--- config.mk ---
export PLATFORM = ihp-sg13g2
export DESIGN_NAME = window_gen33
export DESIGN_NICKNAME = d
export VERILOG_FILES = /design/src/rtl/window_gen33.sv
export SDC_FILE = /design/constraint.sdc
export NUM_CORES = 1
export LEC_CHECK = 0
export BUFFER_PORTS_ARGS = -buffer_cell sg13g2_buf_2
export CAP_MARGIN = 40
export CORE_MARGIN = 30
export CORE_UTILIZATION = 30
export DETAILED_ROUTE_END_ITERATION = 16
export GPL_TIMING_DRIVEN = 0
export PLACE_DENSITY = 0.52
export REMOVE_ABC_BUFFERS = 1
export SYNTH_ARGS = -nofsm -noshare
export SYNTH_HDL_FRONTEND = slang
export SYNTH_SLANG_ARGS = --single-unit
--- constraint.sdc ---
create_clock -name clk -period 2.8 [get_ports clk]
set_input_delay 0.28 -clock clk [delete_from_list [all_inputs] [get_ports clk]]
set_output_delay 0.28 -clock clk [all_outputs]
set_load 0.005 [all_outputs]
--- src/rtl/window_gen33.sv ---
// Streaming 3x3 window generator: buffers two previous raster lines and emits
// the 3x3 neighbourhood as three packed row words for the kernel MAC stage.
module window_gen33 #(
   parameter int unsigned PIX_W = 16,
   parameter int unsigned IMG_W = 8,
   parameter int unsigned IMG_H = 8
) (
   input  logic               clk,
   input  logic               rst,
   input  logic               in_valid,
   output logic               in_ready,
   input  logic               in_sof,
   input  logic [PIX_W-1:0]   in_pix,
   output logic               out_valid,
   input  logic               out_ready,
   output logic [3*PIX_W-1:0] im1,
   output logic [3*PIX_W-1:0] im2,
   output logic [3*PIX_W-1:0] im3,
   output logic               frame_done,
   output logic               sof_err
);

   localparam int unsigned CW = $clog2(IMG_W);
   localparam int unsigned RW = $clog2(IMG_H);
   localparam int unsigned WW = 3 * PIX_W;

   typedef enum logic {PRIME, STREAM} state_e;

   state_e            state_q;
   logic [CW-1:0]     col_q, col_d, col_eff;
   logic [RW-1:0]     row_q, row_d, row_eff;
   logic              out_valid_q, frame_done_q, sof_err_q;
   logic [WW-1:0]     im1_q, im2_q, im3_q;
   logic [PIX_W-1:0]  lb0_q [IMG_W];
   logic [PIX_W-1:0]  lb1_q [IMG_W];
   logic [PIX_W-1:0]  lb0_rd, lb1_rd;
   logic              accept, last_col, last_row, win_d;

   assign in_ready   = !out_valid_q || out_ready;
   assign out_valid  = out_valid_q;
   assign frame_done = frame_done_q;
   assign sof_err    = sof_err_q;
   assign im1        = im1_q;
   assign im2        = im2_q;
   assign im3        = im3_q;

   // A start-of-frame beat is positioned at (0,0) before any lookup or counting.
   always_comb begin
      accept   = in_valid && in_ready;
      col_eff  = in_sof ? '0 : col_q;
      row_eff  = in_sof ? '0 : row_q;
      lb0_rd   = lb0_q[col_eff];
      lb1_rd   = lb1_q[col_eff];
      last_col = (col_eff == CW'(IMG_W - 1));
      last_row = (row_eff == RW'(IMG_H - 1));
      col_d    = last_col ? '0 : col_eff + CW'(1);
      row_d    = row_eff;
      if (last_col) begin
         row_d = last_row ? '0 : row_eff + RW'(1);
      end
      win_d    = !in_sof && (state_q == STREAM) && (col_eff >= CW'(2));
   end

   // Line buffers: read-before-write, LB0 holds line r-1, LB1 holds line r-2.
   always_ff @(posedge clk) begin
      if (accept) begin
         lb0_q[col_eff] <= in_pix;
         lb1_q[col_eff] <= lb0_rd;
      end
   end

   always_ff @(posedge clk) begin
      if (rst) begin
         state_q      <= PRIME;
         col_q        <= '0;
         row_q        <= '0;
         out_valid_q  <= 1'b0;
         frame_done_q <= 1'b0;
         sof_err_q    <= 1'b0;
         im1_q        <= '0;
         im2_q        <= '0;
         im3_q        <= '0;
      end else begin
         frame_done_q <= 1'b0;
         sof_err_q    <= 1'b0;
         if (accept) begin
            col_q        <= col_d;
            row_q        <= row_d;
            out_valid_q  <= win_d;
            im1_q        <= {im1_q[WW-PIX_W-1:0], lb1_rd};
            im2_q        <= {im2_q[WW-PIX_W-1:0], lb0_rd};
            im3_q        <= {im3_q[WW-PIX_W-1:0], in_pix};
            frame_done_q <= last_col && last_row;
            sof_err_q    <= in_sof && ((col_q != '0) || (row_q != '0));
            case (state_q)
               PRIME: begin
                  if (!in_sof && last_col && (row_eff == RW'(1))) begin
                     state_q <= STREAM;
                  end
               end
               STREAM: begin
                  if (in_sof || (last_col && last_row)) begin
                     state_q <= PRIME;
                  end
               end
               default: state_q <= PRIME;
            endcase
         end else if (out_ready) begin
            out_valid_q <= 1'b0;
         end
      end
   end

endmodule

--- ihp-sg13g2_excerpts/config.mk ---
# Excerpt of ihp-sg13g2/config.mk
# The design's config.mk overrides what is set with ?=.
export DONT_USE_CELLS += \
sg13g2_lgcp_1 \
sg13g2_sighold \
sg13g2_slgcp_1 \
sg13g2_dfrbp_2
export MIN_ROUTING_LAYER    ?= Metal2
export MAX_ROUTING_LAYER    ?= Metal5
--- ihp-sg13g2_excerpts/tech.lef ---
# Excerpt of ihp-sg13g2/lef/sg13g2_tech.lef
LAYER Metal1
  TYPE ROUTING ;
  DIRECTION HORIZONTAL ;
  PITCH 0.42 ;
  WIDTH 0.16 ;
END Metal1
LAYER Metal2
  TYPE ROUTING ;
  DIRECTION VERTICAL ;
  PITCH 0.48 ;
  WIDTH 0.20 ;
END Metal2
LAYER Metal3
  TYPE ROUTING ;
  DIRECTION HORIZONTAL ;
  PITCH 0.42 ;
  WIDTH 0.20 ;
END Metal3
LAYER Metal4
  TYPE ROUTING ;
  DIRECTION VERTICAL ;
  PITCH 0.48 ;
  WIDTH 0.20 ;
END Metal4
LAYER Metal5
  TYPE ROUTING ;
  DIRECTION HORIZONTAL ;
  PITCH 0.42 ;
  WIDTH 0.20 ;
END Metal5
# Excerpt of ihp-sg13g2/lef/sg13g2_stdcell.lef
SITE CoreSite
  CLASS CORE ;
  SIZE 0.48 BY 3.78 ;
END CoreSite
--- ihp-sg13g2_excerpts/setRC.tcl ---
# Excerpt of ihp-sg13g2/setRC.tcl
# kohm/um and pF/um, for estimates until the routed wires are extracted.
set_layer_rc -layer Metal2 -resistance 2.53519E-03 -capacitance 1.69121E-04
set_layer_rc -layer Metal3 -resistance 1.54329E-03 -capacitance 1.82832E-04
set_layer_rc -layer Metal4 -resistance 6.31424E-04 -capacitance 1.66454E-04
set_layer_rc -layer Metal5 -resistance 6.84051E-04 -capacitance 8.57431E-05
set_wire_rc -signal -resistance 2.07259E-03 -capacitance 1.73072E-04
set_wire_rc -clock -resistance 2.48603E-03 -capacitance 1.44812E-04
--- ihp-sg13g2_excerpts/cells.lib ---
/* An excerpt, not the whole library; the values are those that the flow read. Cells: for some kinds
   of gate, the type with the most total area after synthesis of the first run. Some cells of the
   worst setup path after layout of the first run are included. Delay tables are given for some arcs
   of that path, cut to the rows and columns near its slews and loads. Where several tables fit an
   arc's edges, the slowest sets its delay; tables that set no delay on this path are left out.
   Everything else is left out. */
/* ihp-sg13g2/lib/sg13g2_stdcell_typ_1p20V_25C.lib */
library (sg13g2_stdcell_typ_1p20V_25C) {
  delay_model : table_lookup;
  capacitive_load_unit (1,pf);
  leakage_power_unit : "1pW";
  time_unit : "1ns";
  voltage_unit : "1V";
  nom_temperature : 25;
  nom_voltage : 1.2;
  operating_conditions (sg13g2_stdcell_typ_1p20V_25C) {
    process : 1;
    temperature : 25;
    voltage : 1.2;
  }
  lu_table_template (TIMING_DELAY_7x7ds1) {
    variable_1 : input_net_transition;
    variable_2 : total_output_net_capacitance;
  }
  cell (sg13g2_buf_1) {
    area : 7.2576;
    pin (X) {
      direction : "output";
      function : "A";
      timing () {
        related_pin : "A";
        timing_sense : positive_unate;
        timing_type : combinational;
        cell_rise (TIMING_DELAY_7x7ds1) {
          index_1 ("0.0186, 0.0966, 0.174, 0.3294, 0.6408, 1.263");
          index_2 ("0.001, 0.0234, 0.039, 0.0648, 0.108");
          values ( \
            "0.0497009, 0.115315, 0.158891, 0.230819, 0.350969", \
            "0.0829743, 0.149228, 0.192875, 0.26469, 0.385024", \
            "0.103788, 0.170779, 0.214343, 0.286279, 0.406452", \
            "0.132908, 0.202704, 0.246186, 0.317797, 0.437829", \
            "0.172056, 0.249008, 0.292117, 0.363637, 0.483223", \
            "0.224761, 0.315172, 0.358203, 0.429152, 0.5489" \
          );
        }
        cell_fall (TIMING_DELAY_7x7ds1) {
          index_1 ("0.0186, 0.0966, 0.174, 0.3294");
          index_2 ("0.0648, 0.108, 0.18");
          values ( \
            "0.200168, 0.296146, 0.455843", \
            "0.234525, 0.330515, 0.491617", \
            "0.256115, 0.352066, 0.511884", \
            "0.287209, 0.383192, 0.54323" \
          );
        }
      }
    }
    pin (A) {
      direction : "input";
      capacitance : 0.00226339;
    }
  }
  cell (sg13g2_dfrbpq_1) {
    area : 48.9888;
    cell_leakage_power : 510.516;
    pin (Q) {
      direction : "output";
      function : "IQ";
      timing () {
        related_pin : "CLK";
        timing_sense : non_unate;
        timing_type : rising_edge;
        cell_rise (TIMING_DELAY_7x7ds1) {
          index_1 ("0.0186, 0.0966");
          index_2 ("0.001, 0.0234");
          values ( \
            "0.156312, 0.221556", \
            "0.193883, 0.259702" \
          );
        }
      }
    }
    pin (CLK) {
      direction : "input";
      capacitance : 0.00276968;
    }
    pin (D) {
      direction : "input";
      capacitance : 0.00141962;
    }
    pin (RESET_B) {
      direction : "input";
      capacitance : 0.00508666;
    }
    ff (IQ,IQN) {
      clear : "RESET_B'";
      clocked_on : "CLK";
      next_state : "D";
    }
  }
  cell (sg13g2_inv_1) {
    area : 5.4432;
    pin (Y) {
      direction : "output";
      function : "!(A)";
      timing () {
        related_pin : "A";
        timing_sense : negative_unate;
        timing_type : combinational;
        cell_fall (TIMING_DELAY_7x7ds1) {
          index_1 ("0.174, 0.3294");
          index_2 ("0.001, 0.0234, 0.039");
          values ( \
            "0.0504068, 0.151895, 0.196172", \
            "0.0639681, 0.20284, 0.259958" \
          );
        }
      }
    }
    pin (A) {
      direction : "input";
      capacitance : 0.00286745;
    }
  }
  cell (sg13g2_mux2_1) {
    area : 18.144;
    cell_leakage_power : 246.339;
    pin (X) {
      direction : "output";
      function : "(!S*A0)+(S*A1)";
      timing () {
        related_pin : "S";
        timing_sense : negative_unate;
        timing_type : combinational;
        when : "(A0 * !A1)";
        cell_fall (TIMING_DELAY_7x7ds1) {
          index_1 ("0.174, 0.3294");
          index_2 ("0.001, 0.0234, 0.039");
          values ( \
            "0.193266, 0.259153, 0.295551", \
            "0.223782, 0.289763, 0.326061" \
          );
        }
      }
    }
    pin (A0) {
      direction : "input";
      capacitance : 0.00278055;
    }
    pin (A1) {
      direction : "input";
      capacitance : 0.00288461;
    }
    pin (S) {
      direction : "input";
      capacitance : 0.00505031;
    }
  }
  cell (sg13g2_nand2_1) {
    area : 7.2576;
    cell_leakage_power : 81.2456;
    pin (Y) {
      direction : "output";
      function : "!(A*B)";
    }
    pin (A) {
      direction : "input";
      capacitance : 0.00288593;
    }
    pin (B) {
      direction : "input";
      capacitance : 0.00297812;
    }
  }
  cell (sg13g2_nor3_2) {
    area : 16.3296;
    pin (Y) {
      direction : "output";
      function : "!(A+B+C)";
      timing () {
        related_pin : "A";
        timing_sense : negative_unate;
        timing_type : combinational;
        cell_rise (TIMING_DELAY_7x7ds1) {
          index_1 ("0.174, 0.3294");
          index_2 ("0.001, 0.0468");
          values ( \
            "0.109775, 0.323608", \
            "0.128533, 0.362803" \
          );
        }
      }
    }
    pin (A) {
      direction : "input";
      capacitance : 0.00575969;
    }
    pin (B) {
      direction : "input";
      capacitance : 0.0057518;
    }
    pin (C) {
      direction : "input";
      capacitance : 0.00557185;
    }
  }
}
Use of the excerpt's cells after synthesis of the first run
{"cell_type": "dfrbpq_1", "count": 410, "total_area_um2": 20085.4}
{"cell_type": "mux2_1", "count": 234, "total_area_um2": 4245.7}
{"cell_type": "nand2_1", "count": 282, "total_area_um2": 2046.6}
{"cell_type": "buf_1", "count": 56, "total_area_um2": 406.4}
{"cell_type": "inv_1", "count": 6, "total_area_um2": 32.7}
{"cell_type": "nor3_2", "count": 2, "total_area_um2": 32.7}
{"cell_type": "other types (30)", "count": 680, "total_area_um2": 7256.7}
{"cell_type": "all cells", "count": 1670, "total_area_um2": 34106.2}

Cell delays on the worst setup path of the routed design of the first run
With extracted wires. A load is pins plus wire; the timer also models wire resistance, so a delay can differ from the table's value at that load.
{"block": "layout_launch", "path_kind": "register to register", "launch_clock_arrival_ns": 0.2877}
{"cell_type": "dfrbpq_1", "arc": "CLK to Q", "edge_in_out": "rise to rise", "wire_delay_in_ns": 0.0000, "input_transition_ns": 0.0239, "fanout": 1, "load_cap_pF": 0.0025, "arc_delay_ns": 0.1631, "out_arrival_ns": 0.4509}
{"cell_type": "buf_1", "arc": "A to X", "edge_in_out": "rise to rise", "wire_delay_in_ns": 0.0000, "input_transition_ns": 0.0224, "fanout": 4, "load_cap_pF": 0.0308, "arc_delay_ns": 0.1374, "out_arrival_ns": 0.5883}
{"cell_type": "buf_1", "arc": "A to X", "edge_in_out": "rise to rise", "wire_delay_in_ns": 0.0002, "input_transition_ns": 0.1311, "fanout": 4, "load_cap_pF": 0.0220, "arc_delay_ns": 0.1545, "out_arrival_ns": 0.7430}
{"cell_type": "buf_1", "arc": "A to X", "edge_in_out": "rise to rise", "wire_delay_in_ns": 0.0004, "input_transition_ns": 0.0978, "fanout": 8, "load_cap_pF": 0.0595, "arc_delay_ns": 0.2489, "out_arrival_ns": 0.9922}
{"cell_type": "inv_1", "arc": "A to Y", "edge_in_out": "rise to fall", "wire_delay_in_ns": 0.0012, "input_transition_ns": 0.2464, "fanout": 1, "load_cap_pF": 0.0032, "arc_delay_ns": 0.0684, "out_arrival_ns": 1.0618}
{"cell_type": "buf_1", "arc": "A to X", "edge_in_out": "fall to fall", "wire_delay_in_ns": 0.0000, "input_transition_ns": 0.0510, "fanout": 5, "load_cap_pF": 0.0746, "arc_delay_ns": 0.2340, "out_arrival_ns": 1.2958}
{"cell_type": "buf_1", "arc": "A to X", "edge_in_out": "fall to fall", "wire_delay_in_ns": 0.0004, "input_transition_ns": 0.2341, "fanout": 8, "load_cap_pF": 0.0773, "arc_delay_ns": 0.2951, "out_arrival_ns": 1.5913}
{"cell_type": "nor3_2", "arc": "A to Y", "edge_in_out": "fall to rise", "wire_delay_in_ns": 0.0015, "input_transition_ns": 0.2425, "fanout": 2, "load_cap_pF": 0.0283, "arc_delay_ns": 0.2506, "out_arrival_ns": 1.8434}
{"cell_type": "buf_1", "arc": "A to X", "edge_in_out": "rise to rise", "wire_delay_in_ns": 0.0001, "input_transition_ns": 0.2161, "fanout": 7, "load_cap_pF": 0.0886, "arc_delay_ns": 0.3586, "out_arrival_ns": 2.2021}
{"cell_type": "buf_1", "arc": "A to X", "edge_in_out": "rise to rise", "wire_delay_in_ns": 0.0007, "input_transition_ns": 0.3636, "fanout": 8, "load_cap_pF": 0.0699, "arc_delay_ns": 0.3362, "out_arrival_ns": 2.5389}
{"cell_type": "mux2_1", "arc": "S to X", "edge_in_out": "rise to fall", "wire_delay_in_ns": 0.0016, "input_transition_ns": 0.2887, "fanout": 1, "load_cap_pF": 0.0036, "arc_delay_ns": 0.2233, "out_arrival_ns": 2.7638}
{"block": "layout_capture", "arrival_ns": 2.7638, "required_time_ns": 2.9703, "path_slack_ns": 0.2065}

==> results of run 1 <==
==> metrics by stage <==
step	hold WS [ns]	power (mW)	TNS (ns)
after floorplan	0.262	9.39	-296.20
after global placement	0.271	9.79	-1263.93
after detailed placement	0.277	9.81	-7.15
after CTS	0.114	15.1	0
after global routing	0.134	15.4	0
final	0.174	15.0	0
==> worst max-delay path, cell delays in order (launching register included) <==
cell and delay (ns):
dfrbpq_1 0.16, buf_1 0.14, buf_1 0.15, buf_1 0.25, inv_1 0.07, buf_1 0.23
buf_1 0.30, nor3_2 0.25, buf_1 0.36, buf_1 0.34, mux2_1 0.22
==> routing by layer <==
| metal | vias to the layer above | global-route usage [%] |
|---|---|---|
| Metal1 | 7167 | - |
| Metal2 | 6323 | 15.4 |
| Metal3 | 216 | 11.2 |
| Metal4 | 12 | 0.121 |
| Metal5 | - | 0.0917 |
==> path summary, 6_finish.rpt <==
check,startpoint,to,slack (ns),depth (start not counted)
worst max-delay path,col_q[0],lb0_q[7][4],0.21,10
worst min-delay path,in_pix[2],im3[2],0.17,3
worst min register to register,lb1_q[1][4],lb1_q[1][4],0.28,2
worst max register to register,col_q[0],lb0_q[7][4],0.21,10
==> placed cells by master (no fill, tap or decap), types with 3 or more instances in the layout <==
| cell type | count |
|---|---|
| a21oi_2 | 3 |
| a221oi_1 | 18 |
| and2_1 | 8 |
| tiehi | 410 |
| a22oi_1 | 71 |
| nand2_1 | 282 |
| and3_1 | 23 |
| inv_1 | 6 |
| nor3_1 | 6 |
| buf_2 | 176 |
| mux2_1 | 234 |
| mux4_1 | 4 |
| nand2b_1 | 30 |
| dfrbpq_1 | 410 |
| a21o_1 | 3 |
| buf_16 | 66 |
| nand3_1 | 17 |
| o21ai_1 | 98 |
| nor2b_1 | 21 |
| buf_1 | 233 |
| nor2_1 | 64 |
| a21oi_1 | 190 |
==> state kept, by name, indices dropped and copies added, names as in the netlist <==
register	flops
col_q	3
frame_done	1
im1	48
im2	48
im3	48
lb0_q	128
lb1_q	128
out_valid	1
row_q	3
sof_err	1
state_q	1
==> cell usage after synthesis <==
cell,number,area [µm²]
nor4_2,1,21.8
mux4_1,4,152
nor2b_1,21,191
and4_1,1,14.5
nor2_2,1,10.9
nand3b_1,2,25.4
nand2_2,2,21.8
nand2b_1,30,272
nor3_1,6,54.4
tiehi,1,7.26
a21o_1,3,38.1
nand4_1,1,10.9
inv_1,6,32.7
a21oi_1,190,1720
nand2b_2,2,29.0
buf_2,47,426
a21oi_2,3,43.5
nand2_1,282,2050
o21ai_1,98,889
nand3_1,17,154
a221oi_1,18,261
mux2_1,234,4250
nor2b_2,2,25.4
or2_1,1,9.07
buf_16,3,136
nor2_1,64,464
a22oi_1,71,770
and3_1,23,292
buf_1,56,406
buf_8,30,708
buf_4,28,406
nor4_1,1,10.9
dfrbpq_1,410,20100
or4_1,1,14.5
and2_1,8,72.6
nor3_2,2,32.7
==> where the power goes <==
group,internal (mW),total [mW],switching [mW]
clock,3.42,5.23,1.80
combinational,0.445,1.01,0.564
sequential,8.55,8.73,0.181
==> timing repair <==
| item | in CTS | in global routing |
|---|---|---|
| cloned | 0 | 0 |
| resized for setup | 2 | 6 |
| setup endpoints to repair | 23 | 56 |
==> final cells by class <==
type | count | area share, %
Tie cell | 410 | 7.21
Multi-Input combinational cell | 1089 | 28.8
Timing Repair Buffer | 409 | 7.97
Clock buffer | 66 | 7.25
Sequential cell | 410 | 48.7
Inverter | 6 | 0.0791
==> cells by family (layout without fill, tap and decap cells) <==
family,count (synthesis),in the layout,share of synthesized area [%]
flip-flops,410,410,58.9
AO/OA/AOI/OAI,383,383,10.9
AND/OR/NAND/NOR,468,468,11.1
buffers and inverters,170,481,6.20
multiplexers,238,238,12.9
other,1,410,0.0213
==> run_results.csv, run 1 <==
group,metric,value,unit
outcome,outcome,"complete, no violations",
synthesis,synth_seq_area_share,58.9,%
critical_path,worst_setup_path_end_kind,"flop",
critical_path,cp-start-kind,"flop",
cts,clk_latency,0.29,ns
placed_design,dpl_cell_area,38300,µm²
synthesis,synth.ff_latch_count,410,
synthesis,postSynthCellCount,1670,
layout,syn2layout_area_growth,21.0,%
cts,clock_path_buffers,3,
floorplanning,die_height,397,µm
route,dr.pass1.iters,5,
layout,instances_no_fill,2390,
timing,maxSlewHeadroom,83.9,%
layout,final_util,36.5,%
route,detail_route.drc_violations,0,
timing,fmax,0.386,GHz
critical_path,cp_max_fo,8,
placed_design,dp.final_hpwl,61700,µm
layout,seq_area,20100,µm²
placed_design,place.gp.congestion,0.506,
timing,tightest_slew,0.403,ns
placed_design,dp_cells,2324,
route,top_layer,"Metal5",
synthesis,netlist_area,34100,µm²
route,drtAntennaViolNets,0,
cts,clock-sinks,410,
route,routedWlPerCell,34.2,µm
synthesis,syn_avg_cell_area,20.4,µm²
cts,path_clk_slew,0.03,ns
layout,antenna_cells,0,
global_routing,track_usage,6.63,%
timing,drv_fanout,0,
timing,rsz0062_at_grt,"no",
timing,finalHoldViolations,0,
cts,cts_inserted_buffers,61,
global_routing,grt_pass1_wl,118000,µm
run,maxCapViolations,0,
layout,final_area,41300,µm²
synthesis,ys_types,36,
power_and_ir_drop,max-vdd-ir-drop,0.00550,V
timing,setup_viol,0,
synthesis,yosysWarnings,2,
power_and_ir_drop,powerDensity,363,nW/µm²
timing,fin_crit,2.59,ns
route,drt-total-wl,81700,µm
floorplanning,ios,169,
timing,slew_violations,0,
floorplanning,row_count,89,
placed_design,place_ws,-0.223,ns
global_routing,grt_pass1_vias,14605,
floorplanning,core_area,113000,µm²
layout,nFillCells,7111,
floorplanning,nWellTaps,0,
layout,fin_nets,2408,
route,vias_per_cell,5.74,
cts,cts_setup_buffers,0,
layout,drive_above_1_share,10.7,%
cts,cts_hold_buf,0,
timing,worst_slack,0.206,ns
global_routing,antenna_found_initial,0,
floorplanning,die_w,397,µm
global_routing,overflow,0,
layout,multi_input_area,11900,µm²
route,num_vias,13718,
route,wl_metal2,41900,µm
floorplanning,die_area,158000,µm²
route,route.metal4.wl,1750,µm
worst_hold_path,hp-class,"input port to flop",
power_and_ir_drop,leakagePower,4710,nW
route,dr.first_iter.drc_count,570,
critical_path,arrival,2.76,ns
cts,cts_tree,"done",
route,metal3_wirelength,37800,µm
floorplanning,start_util,30.1,%
critical_path,worstSetupPathType,"flop to flop",
timing,post-route-period-util,92.6,%
placed_design,portBuffers,168,
timing,fin_skew,0.00659,ns
critical_path,worstPathRequired,2.97,ns
cts,cts_root_buf,"buf_16",
cts,htreeDepth,3,
global_routing,grt_max_degree,9,
(Power assumes the default switching activity.)
==> run 2, diff against run 1 <==
--- a/config.mk
+++ b/config.mk
@@ -9,3 +9,2 @@
 export CAP_MARGIN = 40
-export CORE_MARGIN = 30
 export CORE_UTILIZATION = 30
--- a/constraint.sdc
+++ b/constraint.sdc
@@ -3,2 +3,2 @@
 set_output_delay 0.28 -clock clk [all_outputs]
-set_load 0.005 [all_outputs]
+set_load 0.05 [all_outputs]
==> run 2 against run 1 <==
Power increased by 1.0%; clock skew increased by 0.0039 ns; largest cell class unchanged; critical path type unchanged; global-route usage increased by 0.68 points; sequential power about the same.
==> run_results.csv, run 2 (synthesis results as in run 1) <==
group,metric,value,unit
floorplanning,die_height,372,µm
timing,rsz0062_at_grt,"no",
route,detail_route.drc_violations,0,
power_and_ir_drop,leakagePower,4640,nW
layout,fin_nets,2401,
timing,finalHoldViolations,0,
timing,drv_fanout,0,
cts,cts_inserted_buffers,61,
global_routing,antenna_found_initial,1,
power_and_ir_drop,p_seq_share,57.7,%
layout,nFillCells,6995,
placed_design,place.gp.congestion,0.486,
timing,fin_skew,0.0105,ns
route,dr.first_iter.drc_count,521,
cts,cts_root_buf,"buf_16",
timing,fin_crit,2.59,ns
floorplanning,die_area,139000,µm²
global_routing,overflow,0,
floorplanning,nWellTaps,0,
route,num_vias,13700,
cts,cts_setup_buffers,0,
route,dr.pass1.iters,5,
timing,worst_slack,0.205,ns
layout,final_util,36.8,%
power_and_ir_drop,pwr-share-comb,7.7,%
layout,layout_common_cells,"dfrbpq_1 (410), tiehi (410), nand2_1 (282)",
timing,setup_viol,0,
power_and_ir_drop,power.switching,2.70,mW
critical_path,worst_setup_path_end_kind,"flop",
worst_hold_path,hp-class,"input port to flop",
placed_design,dp.final_hpwl,58800,µm
power_and_ir_drop,max-vdd-ir-drop,0.00572,V
timing,whs,0.175,ns
timing,fmax,0.385,GHz
layout,multi_input_area,11900,µm²
critical_path,rrSetupSlack,0.21,ns
critical_path,worstPathRequired,2.97,ns
layout,reg_top3,"lb0_q (128), lb1_q (128)",
cts,clock-sinks,410,
global_routing,grt_pass1_vias,14369,
global_routing,grt_pass1_wl,114000,µm
floorplanning,die_w,372,µm
global_routing,grt_max_degree,9,
timing,post-route-period-util,92.7,%
critical_path,arrival,2.77,ns
route,vias_per_cell,5.75,
outcome,outcome,"complete, no violations",
floorplanning,core_area,112000,µm²
cts,path_clk_slew,0.03,ns
cts,cts_tree,"done",
timing,tns,0,ns
run,maxCapViolations,0,
layout,seq_area,20100,µm²
critical_path,cp_max_fo,8,
placed_design,place_ws,-0.272,ns
route,routedWlPerCell,32.9,µm
timing,maxSlewHeadroom,82.6,%
cts,clock_path_buffers,3,
route,drtAntennaViolNets,0,
power_and_ir_drop,p_clk_share,34.6,%
cts,clk_latency,0.30,ns
cts,htreeDepth,3,
power_and_ir_drop,swShare,17.8,%
layout,instances_no_fill,2384,
layout,final_area,41200,µm²
placed_design,portBuffers,168,
timing,slew_violations,0,
power_and_ir_drop,p_int,12.4,mW
floorplanning,start_util,30.5,%
placed_design,dp_cells,2317,
timing,tightest_slew,0.436,ns
critical_path,cp-start-kind,"flop",
route,drt-total-wl,78400,µm
placed_design,dpl_cell_area,38200,µm²
layout,drive_above_1_share,10.9,%
power_and_ir_drop,power,15.1,mW
global_routing,track_usage,7.31,%
critical_path,worstSetupPathType,"flop to flop",
power_and_ir_drop,powerDensity,367,nW/µm²
layout,syn2layout_area_growth,20.9,%
floorplanning,row_count,88,
floorplanning,ios,169,
==> run 2: cell types whose count changed in the layout (fill, tap and decap cells not counted) <==
cell / change
buf_1: -12
antennanp: +1
buf_2: +5
==> run 2: routing by layer <==
metal	share of wire, %	wire, µm	up-vias	GRT usage [%]
Metal1	-	-	7147	-
Metal2	52	40700	6349	17.4
Metal3	46	36200	202	12.2
Metal4	1.9	1480	2	0.0485
Metal5	0.017	13	-	0
==> run 2: final cells by class <==
cell class                      instances  share of cell area [%]
Sequential cell                       410                    48.7
Multi-Input combinational cell       1089                    28.9
Timing Repair Buffer                  402                    7.87
Clock buffer                           66                    7.26
Tie cell                              410                    7.22
Inverter                                6                  0.0792
Antenna cell                            1                  0.0132
==> run 2: power groups by stage <==
stage / logic [mW] / registers (mW) / clock network, mW
floorplan: 0.640 / 8.91 / 0
finish: 1.16 / 8.73 / 5.24
global placement: 1.13 / 8.80 / 0
detailed placement: 1.16 / 8.79 / 0
global route: 1.28 / 8.76 / 5.54
CTS: 1.16 / 8.73 / 5.32
==> run 2: repair_timing <==
action,in CTS,in global routing
cloned,0,0
setup endpoints to repair,30,41
hold buffers,0,0
resized for setup,5,8
hold endpoints to repair,0,0
==> run 2: path summary, 6_finish.rpt <==
check                from           end  cells after the start
max              col_q[0]   lb0_q[5][8]                     11
min             in_pix[8]        im3[8]                      3
max reg2reg      col_q[0]   lb0_q[5][8]                     11
min reg2reg  lb1_q[1][11]  lb1_q[1][11]                      2
==> run 2: worst max-delay path: stages, from the launching register on <==
cell      delay (ns)
dfrbpq_1        0.20
buf_1           0.16
buf_1           0.13
buf_1           0.26
inv_1           0.07
buf_1           0.22
buf_1           0.26
nor4_2          0.17
buf_1           0.23
buf_1           0.29
buf_1           0.27
mux2_1          0.20
